===== config.mk =====
export PLATFORM = asap7
export DESIGN_NAME = avsd_sar_adc_ctrl_flat
export DESIGN_NICKNAME = d
export VERILOG_FILES = /design/src/rtl/avsd_adc_pkg.sv /design/src/rtl/avsd_sar_adc_ctrl_if.sv /design/src/rtl/avsd_cycle_timer.sv /design/src/rtl/avsd_sar_adc_ctrl.sv /design/src/flat_wrapper.sv
export SDC_FILE = /design/constraint.sdc
export NUM_CORES = 1
export LEC_CHECK = 0
export ABC_AREA = 1
export BUFFER_PORTS_ARGS = -buffer_cell BUFx3_ASAP7_75t_R
export CORE_ASPECT_RATIO = 0.8
export CORE_MARGIN = 1
export CORE_UTILIZATION = 45
export CORNER = TC
export DETAILED_ROUTE_END_ITERATION = 8
export PLACE_DENSITY = 0.66
export SYNTH_ARGS = -nofsm -noshare
export SYNTH_HDL_FRONTEND = slang
export SYNTH_HIERARCHICAL = 1
export SYNTH_MINIMUM_KEEP_SIZE = 0
export SYNTH_SLANG_ARGS = --single-unit

===== constraint.sdc =====
# times in ps, capacitances in fF
create_clock -name CLK -period 784 [get_ports CLK]
set_clock_uncertainty 10 [all_clocks]
set_input_delay 0 -clock CLK [delete_from_list [all_inputs] [get_ports CLK]]
set_output_delay 0 -clock CLK [all_outputs]
set_load 1 [all_outputs]

===== src/rtl/avsd_adc_pkg.sv =====
// Shared types and constants for the SAR ADC controller.
// Result width tracks the avsddac D input.
package avsd_adc_pkg;

  localparam int ADC_NBITS = 10;

  typedef enum logic [2:0] {
    IDLE    = 3'd0,
    SAMPLE  = 3'd1,
    SETTLE  = 3'd2,
    COMPARE = 3'd3,
    DONE    = 3'd4
  } state_e;

  function automatic int max2(int a, int b);
    return (a > b) ? a : b;
  endfunction

endpackage


===== src/rtl/avsd_sar_adc_ctrl_if.sv =====
// Core/analog-facing bundle of the SAR ADC controller.
// master = core logic plus comparator, slave = controller.
interface avsd_sar_adc_ctrl_if
  import avsd_adc_pkg::*;
#(
  parameter int NBITS = ADC_NBITS
);
  logic             start;
  logic             cmp;
  logic             sample_en;
  logic [NBITS-1:0] dac_code;
  logic             busy;
  logic             done;
  logic [NBITS-1:0] dout;

  modport master (
    output start, cmp,
    input  sample_en, dac_code, busy, done, dout
  );

  modport slave (
    input  start, cmp,
    output sample_en, dac_code, busy, done, dout
  );
endinterface


===== src/rtl/avsd_cycle_timer.sv =====
// Loadable down-counter with a zero flag.
// Stops at zero; load wins over counting.
module avsd_cycle_timer #(
  parameter int W = 2
) (
  input  logic         clk,
  input  logic         reset,
  input  logic         load_i,
  input  logic [W-1:0] val_i,
  output logic         zero_o
);
  logic [W-1:0] cnt_q, cnt_d;

  always_comb begin
    cnt_d = cnt_q;
    if (load_i)
      cnt_d = val_i;
    else if (cnt_q != '0)
      cnt_d = cnt_q - W'(1);
  end

  always_ff @(posedge clk) begin
    if (reset) cnt_q <= '0;
    else       cnt_q <= cnt_d;
  end

  assign zero_o = (cnt_q == '0);
endmodule


===== src/rtl/avsd_sar_adc_ctrl.sv =====
// SAR ADC controller: sample/hold, binary search over the DAC
// code with an external comparator, start/done result handshake.
module avsd_sar_adc_ctrl
  import avsd_adc_pkg::*;
#(
  parameter int NBITS         = ADC_NBITS,
  parameter int SAMPLE_CYCLES = 4,
  parameter int SETTLE_CYCLES = 2
) (
  input logic          CLK,
  input logic          reset,
  avsd_sar_adc_ctrl_if.slave bus
);
  localparam int IW = $clog2(NBITS);
  localparam int TW =
    $clog2(max2(SAMPLE_CYCLES, SETTLE_CYCLES) + 1);
  localparam logic [TW-1:0] SAMP_LD =
    TW'(SAMPLE_CYCLES - 1);
  localparam logic [TW-1:0] SETL_LD =
    TW'((SETTLE_CYCLES > 0) ? SETTLE_CYCLES - 1 : 0);
  localparam logic [NBITS-1:0] MSB =
    {1'b1, {(NBITS-1){1'b0}}};
  localparam logic [IW-1:0] TOP = IW'(NBITS - 1);
  localparam state_e NXT =
    (SETTLE_CYCLES > 0) ? SETTLE : COMPARE;

  state_e           state_q;
  logic             sample_en_q;
  logic             busy_q;
  logic             done_q;
  logic [NBITS-1:0] dac_q;
  logic [NBITS-1:0] dout_q;
  logic [IW-1:0]    bit_q;
  logic [NBITS-1:0] sar_d;
  logic             tmr_load;
  logic [TW-1:0]    tmr_val;
  logic             tmr_zero;

  // Trial result: resolve bit i, then arm bit i-1.
  always_comb begin
    sar_d = dac_q;
    if (!bus.cmp) sar_d[bit_q] = 1'b0;
    if (bit_q != '0) sar_d[bit_q - IW'(1)] = 1'b1;
  end

  always_comb begin
    tmr_load = 1'b0;
    tmr_val  = '0;
    unique case (state_q)
      IDLE, DONE: begin
        tmr_load = bus.start;
        tmr_val  = SAMP_LD;
      end
      SAMPLE: begin
        tmr_load = tmr_zero && (SETTLE_CYCLES > 0);
        tmr_val  = SETL_LD;
      end
      COMPARE: begin
        tmr_load = (bit_q != '0) && (SETTLE_CYCLES > 0);
        tmr_val  = SETL_LD;
      end
      default: ;
    endcase
  end

  avsd_cycle_timer #(.W(TW)) u_timer (
    .clk    (CLK),
    .reset  (reset),
    .load_i (tmr_load),
    .val_i  (tmr_val),
    .zero_o (tmr_zero)
  );

  always_ff @(posedge CLK) begin
    if (reset) begin
      state_q     <= IDLE;
      sample_en_q <= 1'b0;
      busy_q      <= 1'b0;
      done_q      <= 1'b0;
      dac_q       <= '0;
      dout_q      <= '0;
      bit_q       <= '0;
    end else begin
      done_q <= 1'b0;
      unique case (state_q)
        IDLE, DONE: begin
          if (bus.start) begin
            state_q     <= SAMPLE;
            sample_en_q <= 1'b1;
            busy_q      <= 1'b1;
            dac_q       <= '0;
          end else begin
            state_q <= IDLE;
          end
        end
        SAMPLE: begin
          if (tmr_zero) begin
            state_q     <= NXT;
            sample_en_q <= 1'b0;
            bit_q       <= TOP;
            dac_q       <= MSB;
          end
        end
        SETTLE: begin
          if (tmr_zero) state_q <= COMPARE;
        end
        COMPARE: begin
          dac_q <= sar_d;
          if (bit_q != '0) begin
            bit_q   <= bit_q - IW'(1);
            state_q <= NXT;
          end else begin
            state_q <= DONE;
            dout_q  <= sar_d;
            done_q  <= 1'b1;
            busy_q  <= 1'b0;
          end
        end
        default: state_q <= IDLE;
      endcase
    end
  end

  assign bus.sample_en = sample_en_q;
  assign bus.busy      = busy_q;
  assign bus.done      = done_q;
  assign bus.dac_code  = dac_q;
  assign bus.dout      = dout_q;
endmodule


===== src/flat_wrapper.sv =====
// flat-port wrapper written by rule: the top's interface ports become plain ports
module avsd_sar_adc_ctrl_flat import avsd_adc_pkg::*;
#(
  parameter int NBITS         = ADC_NBITS,
  parameter int SAMPLE_CYCLES = 4,
  parameter int SETTLE_CYCLES = 2
)
  (CLK, reset, bus_start, bus_cmp, bus_sample_en, bus_dac_code, bus_busy, bus_done, bus_dout);
  avsd_sar_adc_ctrl_if #(.NBITS(NBITS)) bus_i ();
  input logic CLK;
  input logic reset;
  input wire logic [$bits(bus_i.start)-1:0] bus_start;
  input wire logic [$bits(bus_i.cmp)-1:0] bus_cmp;
  output wire logic [$bits(bus_i.sample_en)-1:0] bus_sample_en;
  output wire logic [$bits(bus_i.dac_code)-1:0] bus_dac_code;
  output wire logic [$bits(bus_i.busy)-1:0] bus_busy;
  output wire logic [$bits(bus_i.done)-1:0] bus_done;
  output wire logic [$bits(bus_i.dout)-1:0] bus_dout;
  assign bus_i.start = bus_start;
  assign bus_i.cmp = bus_cmp;
  assign bus_sample_en = bus_i.sample_en;
  assign bus_dac_code = bus_i.dac_code;
  assign bus_busy = bus_i.busy;
  assign bus_done = bus_i.done;
  assign bus_dout = bus_i.dout;
  avsd_sar_adc_ctrl #(.NBITS(NBITS), .SAMPLE_CYCLES(SAMPLE_CYCLES), .SETTLE_CYCLES(SETTLE_CYCLES)) u_core (.CLK(CLK), .reset(reset), .bus(bus_i));
endmodule

==> results.ini, run 1 <==
[sta]
fmax_mhz=3120
maxSlewHeadroom=0.549
hold_violations=0
fin_ws_ps=464
drv_slew=0
finalSetupViolCount=0
hold_slack_ps=8.09
rsz0062_at_grt=no
worst_pin_slew_ps=144
fin_setup_tns_ps=0
post-route-period-util=0.409
layout_min_cycle_time_ps=320

[yosys]
synth-adder-area-share=0
syn_area_per_cell_sq_um=0.121
ys_warn_count=34
synth_nets=233
synth-seq-cells=33
yosysSeqAreaShare=0.348
synth-compound-area-share=0.277
yosysUniqueCellTypes=25
synth_comb_area_leader=compound AO/OA/AOI/OAI gates
synth_area_sq_um=27.6
synth_cells=229
synth-simple-area-share=0.274
synth_xor_area_frac=0.00634

[drt]
drc_errors=0
dr.max_layer_used=M5
dr_wl_m4_um=39
first_pass_iters=3
drt_iter0_drc=17
m2_length_um=210
wl_per_cell_um=1.47
m3RoutedLength_um=198
antenna_left=0
avgViaCountPerCell=5.77
totalWireLength_um=463
vias=1824

[clock_network]
cts_setup_buffers=0
clock_sinks=33
root_buffer=BUFx2
clk_pin_slew_worst_paths_ps=32
cts_max_level=2
cts_buffers=5
clock_latency_ps=52
cts_tree=built
clockBufferDepth=2

[layout]
layout.nets=269
fill_cells=344
antennaDiodeCount=0
final_common_cell=INVx1
final_cell_mix=INVx1 (41), NOR2x1 (34), DFFHQNx1 (33)
stdcell_count=316
drive_gt1_frac=0.233
synthToLayoutAreaGrowth_pct=17.1

[global_route]
grt_max_degree=16
grt_pass1_vias=1739
grt-ovfl-total=0
track_usage=0.0653
grt_pass1_wl_um=784

[placement]
dp_hpwl_um=362
place.gp.congestion=0.567
placed_cells=301
preCtsSetupSlack_ps=462
port_buffers=26

[critical_path]
r2r_start=u_core/state_q[0]
required_ps=815
startpoint_type=flop
crit_path_max_fanout=7
critPathKind=flop to flop
end_kind=flop
critical_path_arrival_ps=352
crit_path_start=u_core/state_q[0]

[power]
power_density_nw_per_um2=5660
power_uw=183
vdd_drop_max_mv=1.44
p_leak_nw=29.3

[die]
fp.dieH_um=9.01
ios=27
dieArea_sq_um=96.9
coreArea_sq_um=58.7
die_x_um=10.8
rows=25
initial_utilization=0.471

[worst_hold_path]
hold_path_class=input pin to flop
hold_start=bus_cmp

[run]
drv_cap=0

[run_status]
outcome=finished clean

## where the power goes
part	switching (mW)	leakage, nW	total, mW	internal (mW)
logic	0.0542	20.9	0.0792	0.0250
registers	0.00744	7.28	0.0685	0.0611
clock network	0.0168	1.02	0.0352	0.0184
## worst max-delay path, stage by stage, from the launching register on
cell      delay, ps
DFFHQNx1         69
INVx1            21
NAND2x2          22
NOR2x1           29
NAND2x2          34
INVx3            15
OR3x1            43
INVx2            19
OA21x2           25
OA21x2           21
## cells by family after synthesis
| kind of cell | Yosys count |
|---|---|
| AO/OA/AOI/OAI | 65 |
| flip-flops | 33 |
| buffers and inverters | 51 |
| AND/OR/NAND/NOR | 78 |
| XOR/XNOR | 1 |
| other | 1 |
## state kept, by name, summed over array words and instances, names as in the netlist
name / flops
u_core/bus.busy: 1
u_core/bus.sample_en: 1
u_core/bus.dac_code: 10
u_core/state_q: 3
u_core/bus.dout: 10
u_core/bit_q: 4
u_core/bus.done: 1
u_core/u_timer/cnt_q: 3
## cell type report
class / count / area (sq um) / share of cell area
tie: 1 / 0.0437 / 0.00135
tap: 50 / 1.46 / 0.0451
sequential: 33 / 9.62 / 0.298
timing repair buffer: 33 / 2.78 / 0.0861
inverter: 47 / 2.19 / 0.0676
multi-input combinational: 144 / 15.4 / 0.476
clock buffer: 8 / 0.846 / 0.0261
## layer usage
layer  vias to the layer above  global-route usage
M7                           -                   0
M3                          63               0.113
M1                         779                   -
M5                           0              0.0244
M2                         962               0.156
M6                           0                   0
M4                          20              0.0274
## final timing paths
check | depth (start not counted) | slack (ps) | endpoint
hold reg to reg | 3 | 56 | u_core/bus.dout[5]
setup / recovery | 9 | 464 | u_core/u_timer/cnt_q[2]
setup reg to reg | 9 | 464 | u_core/u_timer/cnt_q[2]
hold / removal | 6 | 8 | u_core/bus.dout[0]
## cell usage after synthesis
cell	count	area, sq um
DFFHQNx1	33	9.62
AO21x1	2	0.175
OR3x1	1	0.0875
TIELOx1	1	0.0437
INVx1	41	1.79
INVx4	1	0.0875
OA21x2	3	0.306
NAND2x1	28	2.45
NOR2x1	34	2.97
NAND2x2	6	0.875
OA211x2	1	0.117
XNOR2x1	1	0.175
INVx3	1	0.0729
AOI21x1	29	3.38
OAI21x1	27	3.15
AOI22x1	1	0.146
AND2x2	2	0.175
BUFx6f	1	0.146
AND3x1	1	0.0875
BUFx2	3	0.219
NAND3x1	3	0.481
AOI211x1	1	0.175
INVx2	4	0.233
AOI221x1	1	0.204
NOR2x2	3	0.437
## per-stage QoR
step / utilization / instance area [sq um]
2_1_floorplan: - / 27.6
3_5_place_dp: 0.528 / 31.0
6_report: 0.551 / 32.3
4_1_cts: 0.551 / 32.3
5_1_grt: 0.551 / 32.3
3_3_place_gp: 0.528 / 31.0
## repair_timing
item / in CTS / in global routing
resized for setup: 0 / 0
endpoints found under the hold margin: 28 / 0
hold buffers: 7 / 0
Power figures use the tool's default switching activity.
==> run 2, diff against run 1 <==
- PLACE_DENSITY: 0.66 -> 0.69
- clock period: 784 -> 260 ps (I/O delays scaled with it)
==> run 2 against run 1 <==
  * Final cell count grew 8.9%
  * Global-route usage grew 0.27 points
  * Clock power grew 120%
  * Setup slack lost 460 ps
  * First-iteration DRC count grew 35%
  * Wire length grew 8.4%
  * Total power grew to 3.3 times the previous value
  * Die area is the same
  * Final area grew 7.6%
  * Critical path type unchanged
  * Largest cell class unchanged
==> results.ini, run 2 (synthesized netlist as in run 1, its figures left out) <==
[run_status]
outcome=finished clean

[die]
initial_utilization=0.471  ; unchanged
coreArea_sq_um=58.7  ; unchanged
rows=25  ; unchanged
fp.dieH_um=9.01  ; unchanged
dieArea_sq_um=96.9  ; unchanged
die_x_um=10.8  ; unchanged
ios=27  ; unchanged

[critical_path]
required_ps=289  ; -526 ps
critPathKind=flop to flop
startpoint_type=flop
crit_chain=NAND2x2 -> NOR2x2 -> NAND2x2 -> INVx3 -> OR3x1 -> INVx2 -> OA21x2 -> OA21x2
crit_path_max_fanout=4  ; -3
critical_path_arrival_ps=281  ; -71 ps
end_kind=flop
crit_slowest_cell=DFFHQNx1
cp_slowest_stage_delay_ps=71  ; +2 ps
r2r_cells=8  ; -1

[sta]
maxSlewHeadroom=0.749  ; +0.200
hold_violations=0  ; unchanged
post-route-period-util=0.968  ; +0.560
fmax_mhz=3970  ; +27%
worst_pin_slew_ps=80.4  ; -63.9 ps
fin_setup_tns_ps=0  ; unchanged
layout_min_cycle_time_ps=252  ; -68.7 ps
finalSetupViolCount=0  ; unchanged
drv_slew=0  ; unchanged

[run]
drv_cap=0  ; unchanged

[layout]
drive_gt1_frac=0.316  ; +0.0832
antennaDiodeCount=0  ; unchanged
fill_cells=357  ; +3.8%
stdcell_count=344  ; +8.9%
layout.nets=298  ; +11%
final_common_cell=BUFx3
final_cell_mix=BUFx3 (54), INVx1 (39), NOR2x1 (33), DFFHQNx1 (33), AOI21x1 (29)
utilization=0.593  ; +0.0420
synthToLayoutAreaGrowth_pct=26.0

[clock_network]
cts_max_level=2  ; unchanged
clockBufferDepth=2  ; unchanged
cts_buffers=5  ; unchanged
clock_latency_ps=51  ; about the same
clk_pin_slew_worst_paths_ps=30  ; -3 ps
clock_sinks=33  ; unchanged
root_buffer=BUFx2
cts_tree=built

[drt]
wl_per_cell_um=1.46  ; -0.40%
vias=1998  ; +9.5%
first_pass_iters=2  ; -1
totalWireLength_um=502  ; +8.4%
drc_errors=0  ; unchanged
antenna_left=0  ; unchanged
drt_iter0_drc=23  ; +6
avgViaCountPerCell=5.81  ; +0.62%

[placement]
placed_cells=328  ; +9.0%
place.gp.congestion=0.536  ; -5.5%
port_buffers=26  ; unchanged
dp_hpwl_um=394  ; +8.7%

[global_route]
grt_pass1_wl_um=824  ; +5.1%
grt_pass1_vias=1928  ; +11%
grt-ovfl-total=0  ; unchanged
track_usage=0.0680  ; +0.00265
grt_max_degree=12  ; -4

[power]
vdd_drop_max_mv=4.09  ; +180%
p_leak_nw=33.6  ; +15%
power_density_nw_per_um2=17400  ; +210%

[worst_hold_path]
hold_path_class=input pin to flop
hold_depth=6  ; unchanged

run 2: final timing paths:
| path | to | start | slack [ps] |
|---|---|---|---|
| worst max-delay path | u_core/u_timer/cnt_q[2] | u_core/state_q[2] | 8 |
| worst max register to register | u_core/u_timer/cnt_q[2] | u_core/state_q[2] | 8 |
| worst min-delay path | u_core/state_q[0] | bus_start | 4 |
| worst min register to register | u_core/bus.dout[4] | u_core/bus.dout[4] | 57 |
run 2: worst max-delay path: cells and delay by family, from the launching register on:
kind / cells / cell delay, ps
buffers and inverters: 2 / 20
AO/OA/AOI/OAI: 2 / 43
flip-flops: 1 / 71
AND/OR/NAND/NOR: 4 / 96
run 2: layout make-up:
class                      count  area [sq um]  share of cell area
tap                           50          1.46              0.0419
multi-input combinational    145          15.6               0.448
timing repair buffer          61          5.31               0.152
sequential                    33          9.62               0.276
tie                            1        0.0437             0.00126
inverter                      47          2.22              0.0637
clock buffer                   7         0.554              0.0159
run 2: timing repair:
| item | CTS | global route |
|---|---|---|
| hold endpoints to repair | 30 | 0 |
| endpoints found under the setup margin | 0 | 14 |
| setup buffers | 0 | 2 |
| resized for setup | 0 | 2 |
| hold buffers | 6 | 0 |
run 2: power by group:
group          leakage, nW  switching, mW  internal, mW  total, mW
Combinational         25.8          0.191         0.136      0.327
Sequential            7.28         0.0141         0.184      0.198
Clock                0.546         0.0482        0.0304     0.0786
run 2: per-stage QoR:
stage | hold slack (ps) | power (mW) | cell area, sq um | setup WS [ps]
after floorplan | 5.16 | 0.424 | 27.7 | -37.2
after global placement | 17.7 | 0.523 | 33.5 | 6.65
after detailed placement | 18.4 | 0.526 | 33.5 | 2.16
after CTS | 2.53 | 0.600 | 34.5 | 3.05
after global routing | 4.08 | 0.626 | 34.8 | -0.0563
final | 3.96 | 0.604 | 34.8 | 8.20
run 2: routing by layer:
metal	global-route usage	wire length, um	up-vias
M1	-	-	837
M2	0.159	218	1065
M3	0.126	228	73
M4	0.0244	37	23
M5	0.0235	17	0
M6	0	0	0
M7	0	0	-
==> run 3, diff against run 2 <==
--- a/config.mk
+++ b/config.mk
@@ -10,8 +10,8 @@
 export CORE_ASPECT_RATIO = 0.8
 export CORE_MARGIN = 1
-export CORE_UTILIZATION = 45
+export CORE_UTILIZATION = 52
 export CORNER = TC
 export DETAILED_ROUTE_END_ITERATION = 8
-export PLACE_DENSITY = 0.69
+export PLACE_DENSITY = 0.77
 export SYNTH_ARGS = -nofsm -noshare
 export SYNTH_HDL_FRONTEND = slang
==> constraint.sdc (replaced) <==
# times in ps, capacitances in fF
create_clock -name CLK -period 260 [get_ports CLK]
set_clock_uncertainty 10 [all_clocks]
set_input_delay 65 -clock CLK [delete_from_list [all_inputs] [get_ports CLK]]
set_output_delay 65 -clock CLK [all_outputs]
set_load 1 [all_outputs]
==> run 3 against run 2 <==
  * Total power up 2.9%
  * Clock-buffer cell count up 1
  * Register-to-register slack about the same
  * Largest cell class unchanged
  * Non-clock buffer count down 10
  * Final cell count down 3.8%
  * Critical path type unchanged
  * Clock power up 36%
  * Sequential cell count unchanged
  * Setup slack worse by 0.22 ps
  * First-iteration DRC count up 13%
  * Critical path depth unchanged
==> results.ini, run 3 (synthesized netlist as in run 1, its figures left out) <==
[die]
initial_utilization=0.549  ; +0.0784
die_x_um=10.1  ; -5.7%
ios=27  ; unchanged
dieArea_sq_um=86.4  ; -11%
rows=23  ; -8.0%
coreArea_sq_um=50.3  ; -14%
fp.dieH_um=8.52  ; -5.4%

[global_route]
grt_pass1_vias=1858  ; -3.6%
use_m4=0.0260  ; +0.00167
grt_use_m3=0.142  ; +0.0162
grt_pass1_wl_um=827  ; +0.36%
grt_max_degree=12  ; unchanged
grt-ovfl-total=0  ; unchanged
grt-busiest-layer=M2
grt_use_m2=0.183  ; +0.0247
track_usage=0.0770  ; +0.00900

[drt]
totalWireLength_um=496  ; -1.2%
first_pass_iters=3  ; +1
vias=1907  ; -4.6%
avgViaCountPerCell=5.76  ; -0.81%
antenna_left=0  ; unchanged
drt_iter0_drc=26  ; +13%
wl_per_cell_um=1.50  ; +2.7%
drc_errors=0  ; unchanged

[placement]
place.gp.congestion=0.492  ; -8.2%
port_buffers=26  ; unchanged
dp_hpwl_um=397  ; +0.81%
placed_cells=321  ; -2.1%
preCtsSetupSlack_ps=-6.23  ; -8.39 ps

[power]
power_uw=621  ; +2.9%
power_density_nw_per_um2=18100  ; +4.1%
p_leak_nw=33.4  ; -0.65%
vdd_drop_max_mv=9.04  ; +120%

[critical_path]
critical_path_arrival_ps=284  ; +3 ps
r2r_start=u_core/state_q[2]
crit_slowest_cell=DFFHQNx1
crit_path_start=u_core/state_q[2]
cp_slowest_stage_delay_ps=71  ; about the same
critPathKind=flop to flop
crit_family=simple AND/OR/NAND/NOR gates
crit_buf_inv=2  ; unchanged
end_kind=flop
required_ps=292  ; +2 ps
rrSetupSlack_ps=8  ; about the same
crit_path_max_fanout=5  ; +1
crit_chain=NAND2x2 -> NOR2x2 -> NAND2x2 -> INVx3 -> OR3x2 -> INVx2 -> OA21x2 -> OA21x2
startpoint_type=flop

[layout]
synthToLayoutAreaGrowth_pct=24.6
final_cell_mix=BUFx3 (49), INVx1 (37), DFFHQNx1 (33)
utilization=0.684  ; +0.0910
drive_gt1_frac=0.312  ; -0.00405
stdcell_count=331  ; -3.8%
final_common_cell=BUFx3
antennaDiodeCount=0  ; unchanged
layout.nets=288  ; -3.4%

[clock_network]
clock_latency_ps=52  ; about the same
clockBufferDepth=2  ; unchanged
ctsHoldBuffers=0  ; -6
clk_pin_slew_worst_paths_ps=34  ; +4 ps
cts_tree=built
root_buffer=BUFx2
clock_sinks=33  ; unchanged
cts_max_level=2  ; unchanged
cts_buffers=5  ; unchanged

[sta]
maxSlewHeadroom=0.750  ; about the same
post-route-period-util=0.969  ; about the same
hold_violations=0  ; unchanged
rsz0062_at_grt=no
fmax_mhz=3970  ; about the same
fin_ws_ps=7.98  ; -0.220 ps
layout_min_cycle_time_ps=252  ; +0.220 ps
drv_slew=0  ; unchanged
worst_pin_slew_ps=80.1  ; -0.223 ps
finalSetupViolCount=0  ; unchanged

[worst_hold_path]
hold_start=reset
hold_path_class=input pin to flop

[run]
drv_cap=0  ; unchanged

[run_status]
outcome=finished clean

-- run 3: cell count changes in the layout (fill, tap and decap cells not counted), sizes merged --
cell / previous run / this run
BUF: 68 / 59
-- run 3: final cells by class --
class / instances / area, sq um
fillers: 280 / 15.9
multi-input cells: 145 / 15.7
flip-flops and latches: 33 / 9.62
repair buffers: 51 / 4.58
inverters: 47 / 2.25
well taps: 46 / 1.34
clock buffers: 8 / 0.846
tie cells: 1 / 0.0437
-- run 3: worst paths after layout --
kind                        endpoint  cells past startpoint
max          u_core/u_timer/cnt_q[2]                      8
min           u_core/bus.dac_code[9]                      2
max reg2reg  u_core/u_timer/cnt_q[2]                      8
min reg2reg       u_core/bus.dout[5]                      3
-- run 3: metal layers --
metal	wire length, um	part of all wire
M2	206	0.42
M3	226	0.46
M4	47	0.095
M5	15	0.030
M6	0	0
M7	0	0
-- run 3: where the power goes --
| group | total [mW] | internal [mW] | switching [mW] | leakage (nW) |
|---|---|---|---|---|
| Sequential | 0.199 | 0.184 | 0.0149 | 7.28 |
| Combinational | 0.315 | 0.127 | 0.189 | 25.1 |
| Clock | 0.107 | 0.0554 | 0.0514 | 1.02 |
| Total | 0.621 | 0.366 | 0.255 | 33.4 |
-- run 3: repair_timing --
action	in CTS	in global routing
resized for setup	0	7
gates cloned	0	1
endpoints found under the setup margin	3	14
pin swaps	0	3
setup buffers	1	0
-- run 3: through the flow --
stage	instance area, sq um	setup TNS (ps)	hold WS (ps)
finish	34.4	0	21.7
floorplan	27.7	-73.8	58.5
detailed placement	33.2	-14.7	57.5
global placement	33.2	-4.34	57.4
CTS	34.1	0	21.7
global route	34.4	0	19.5
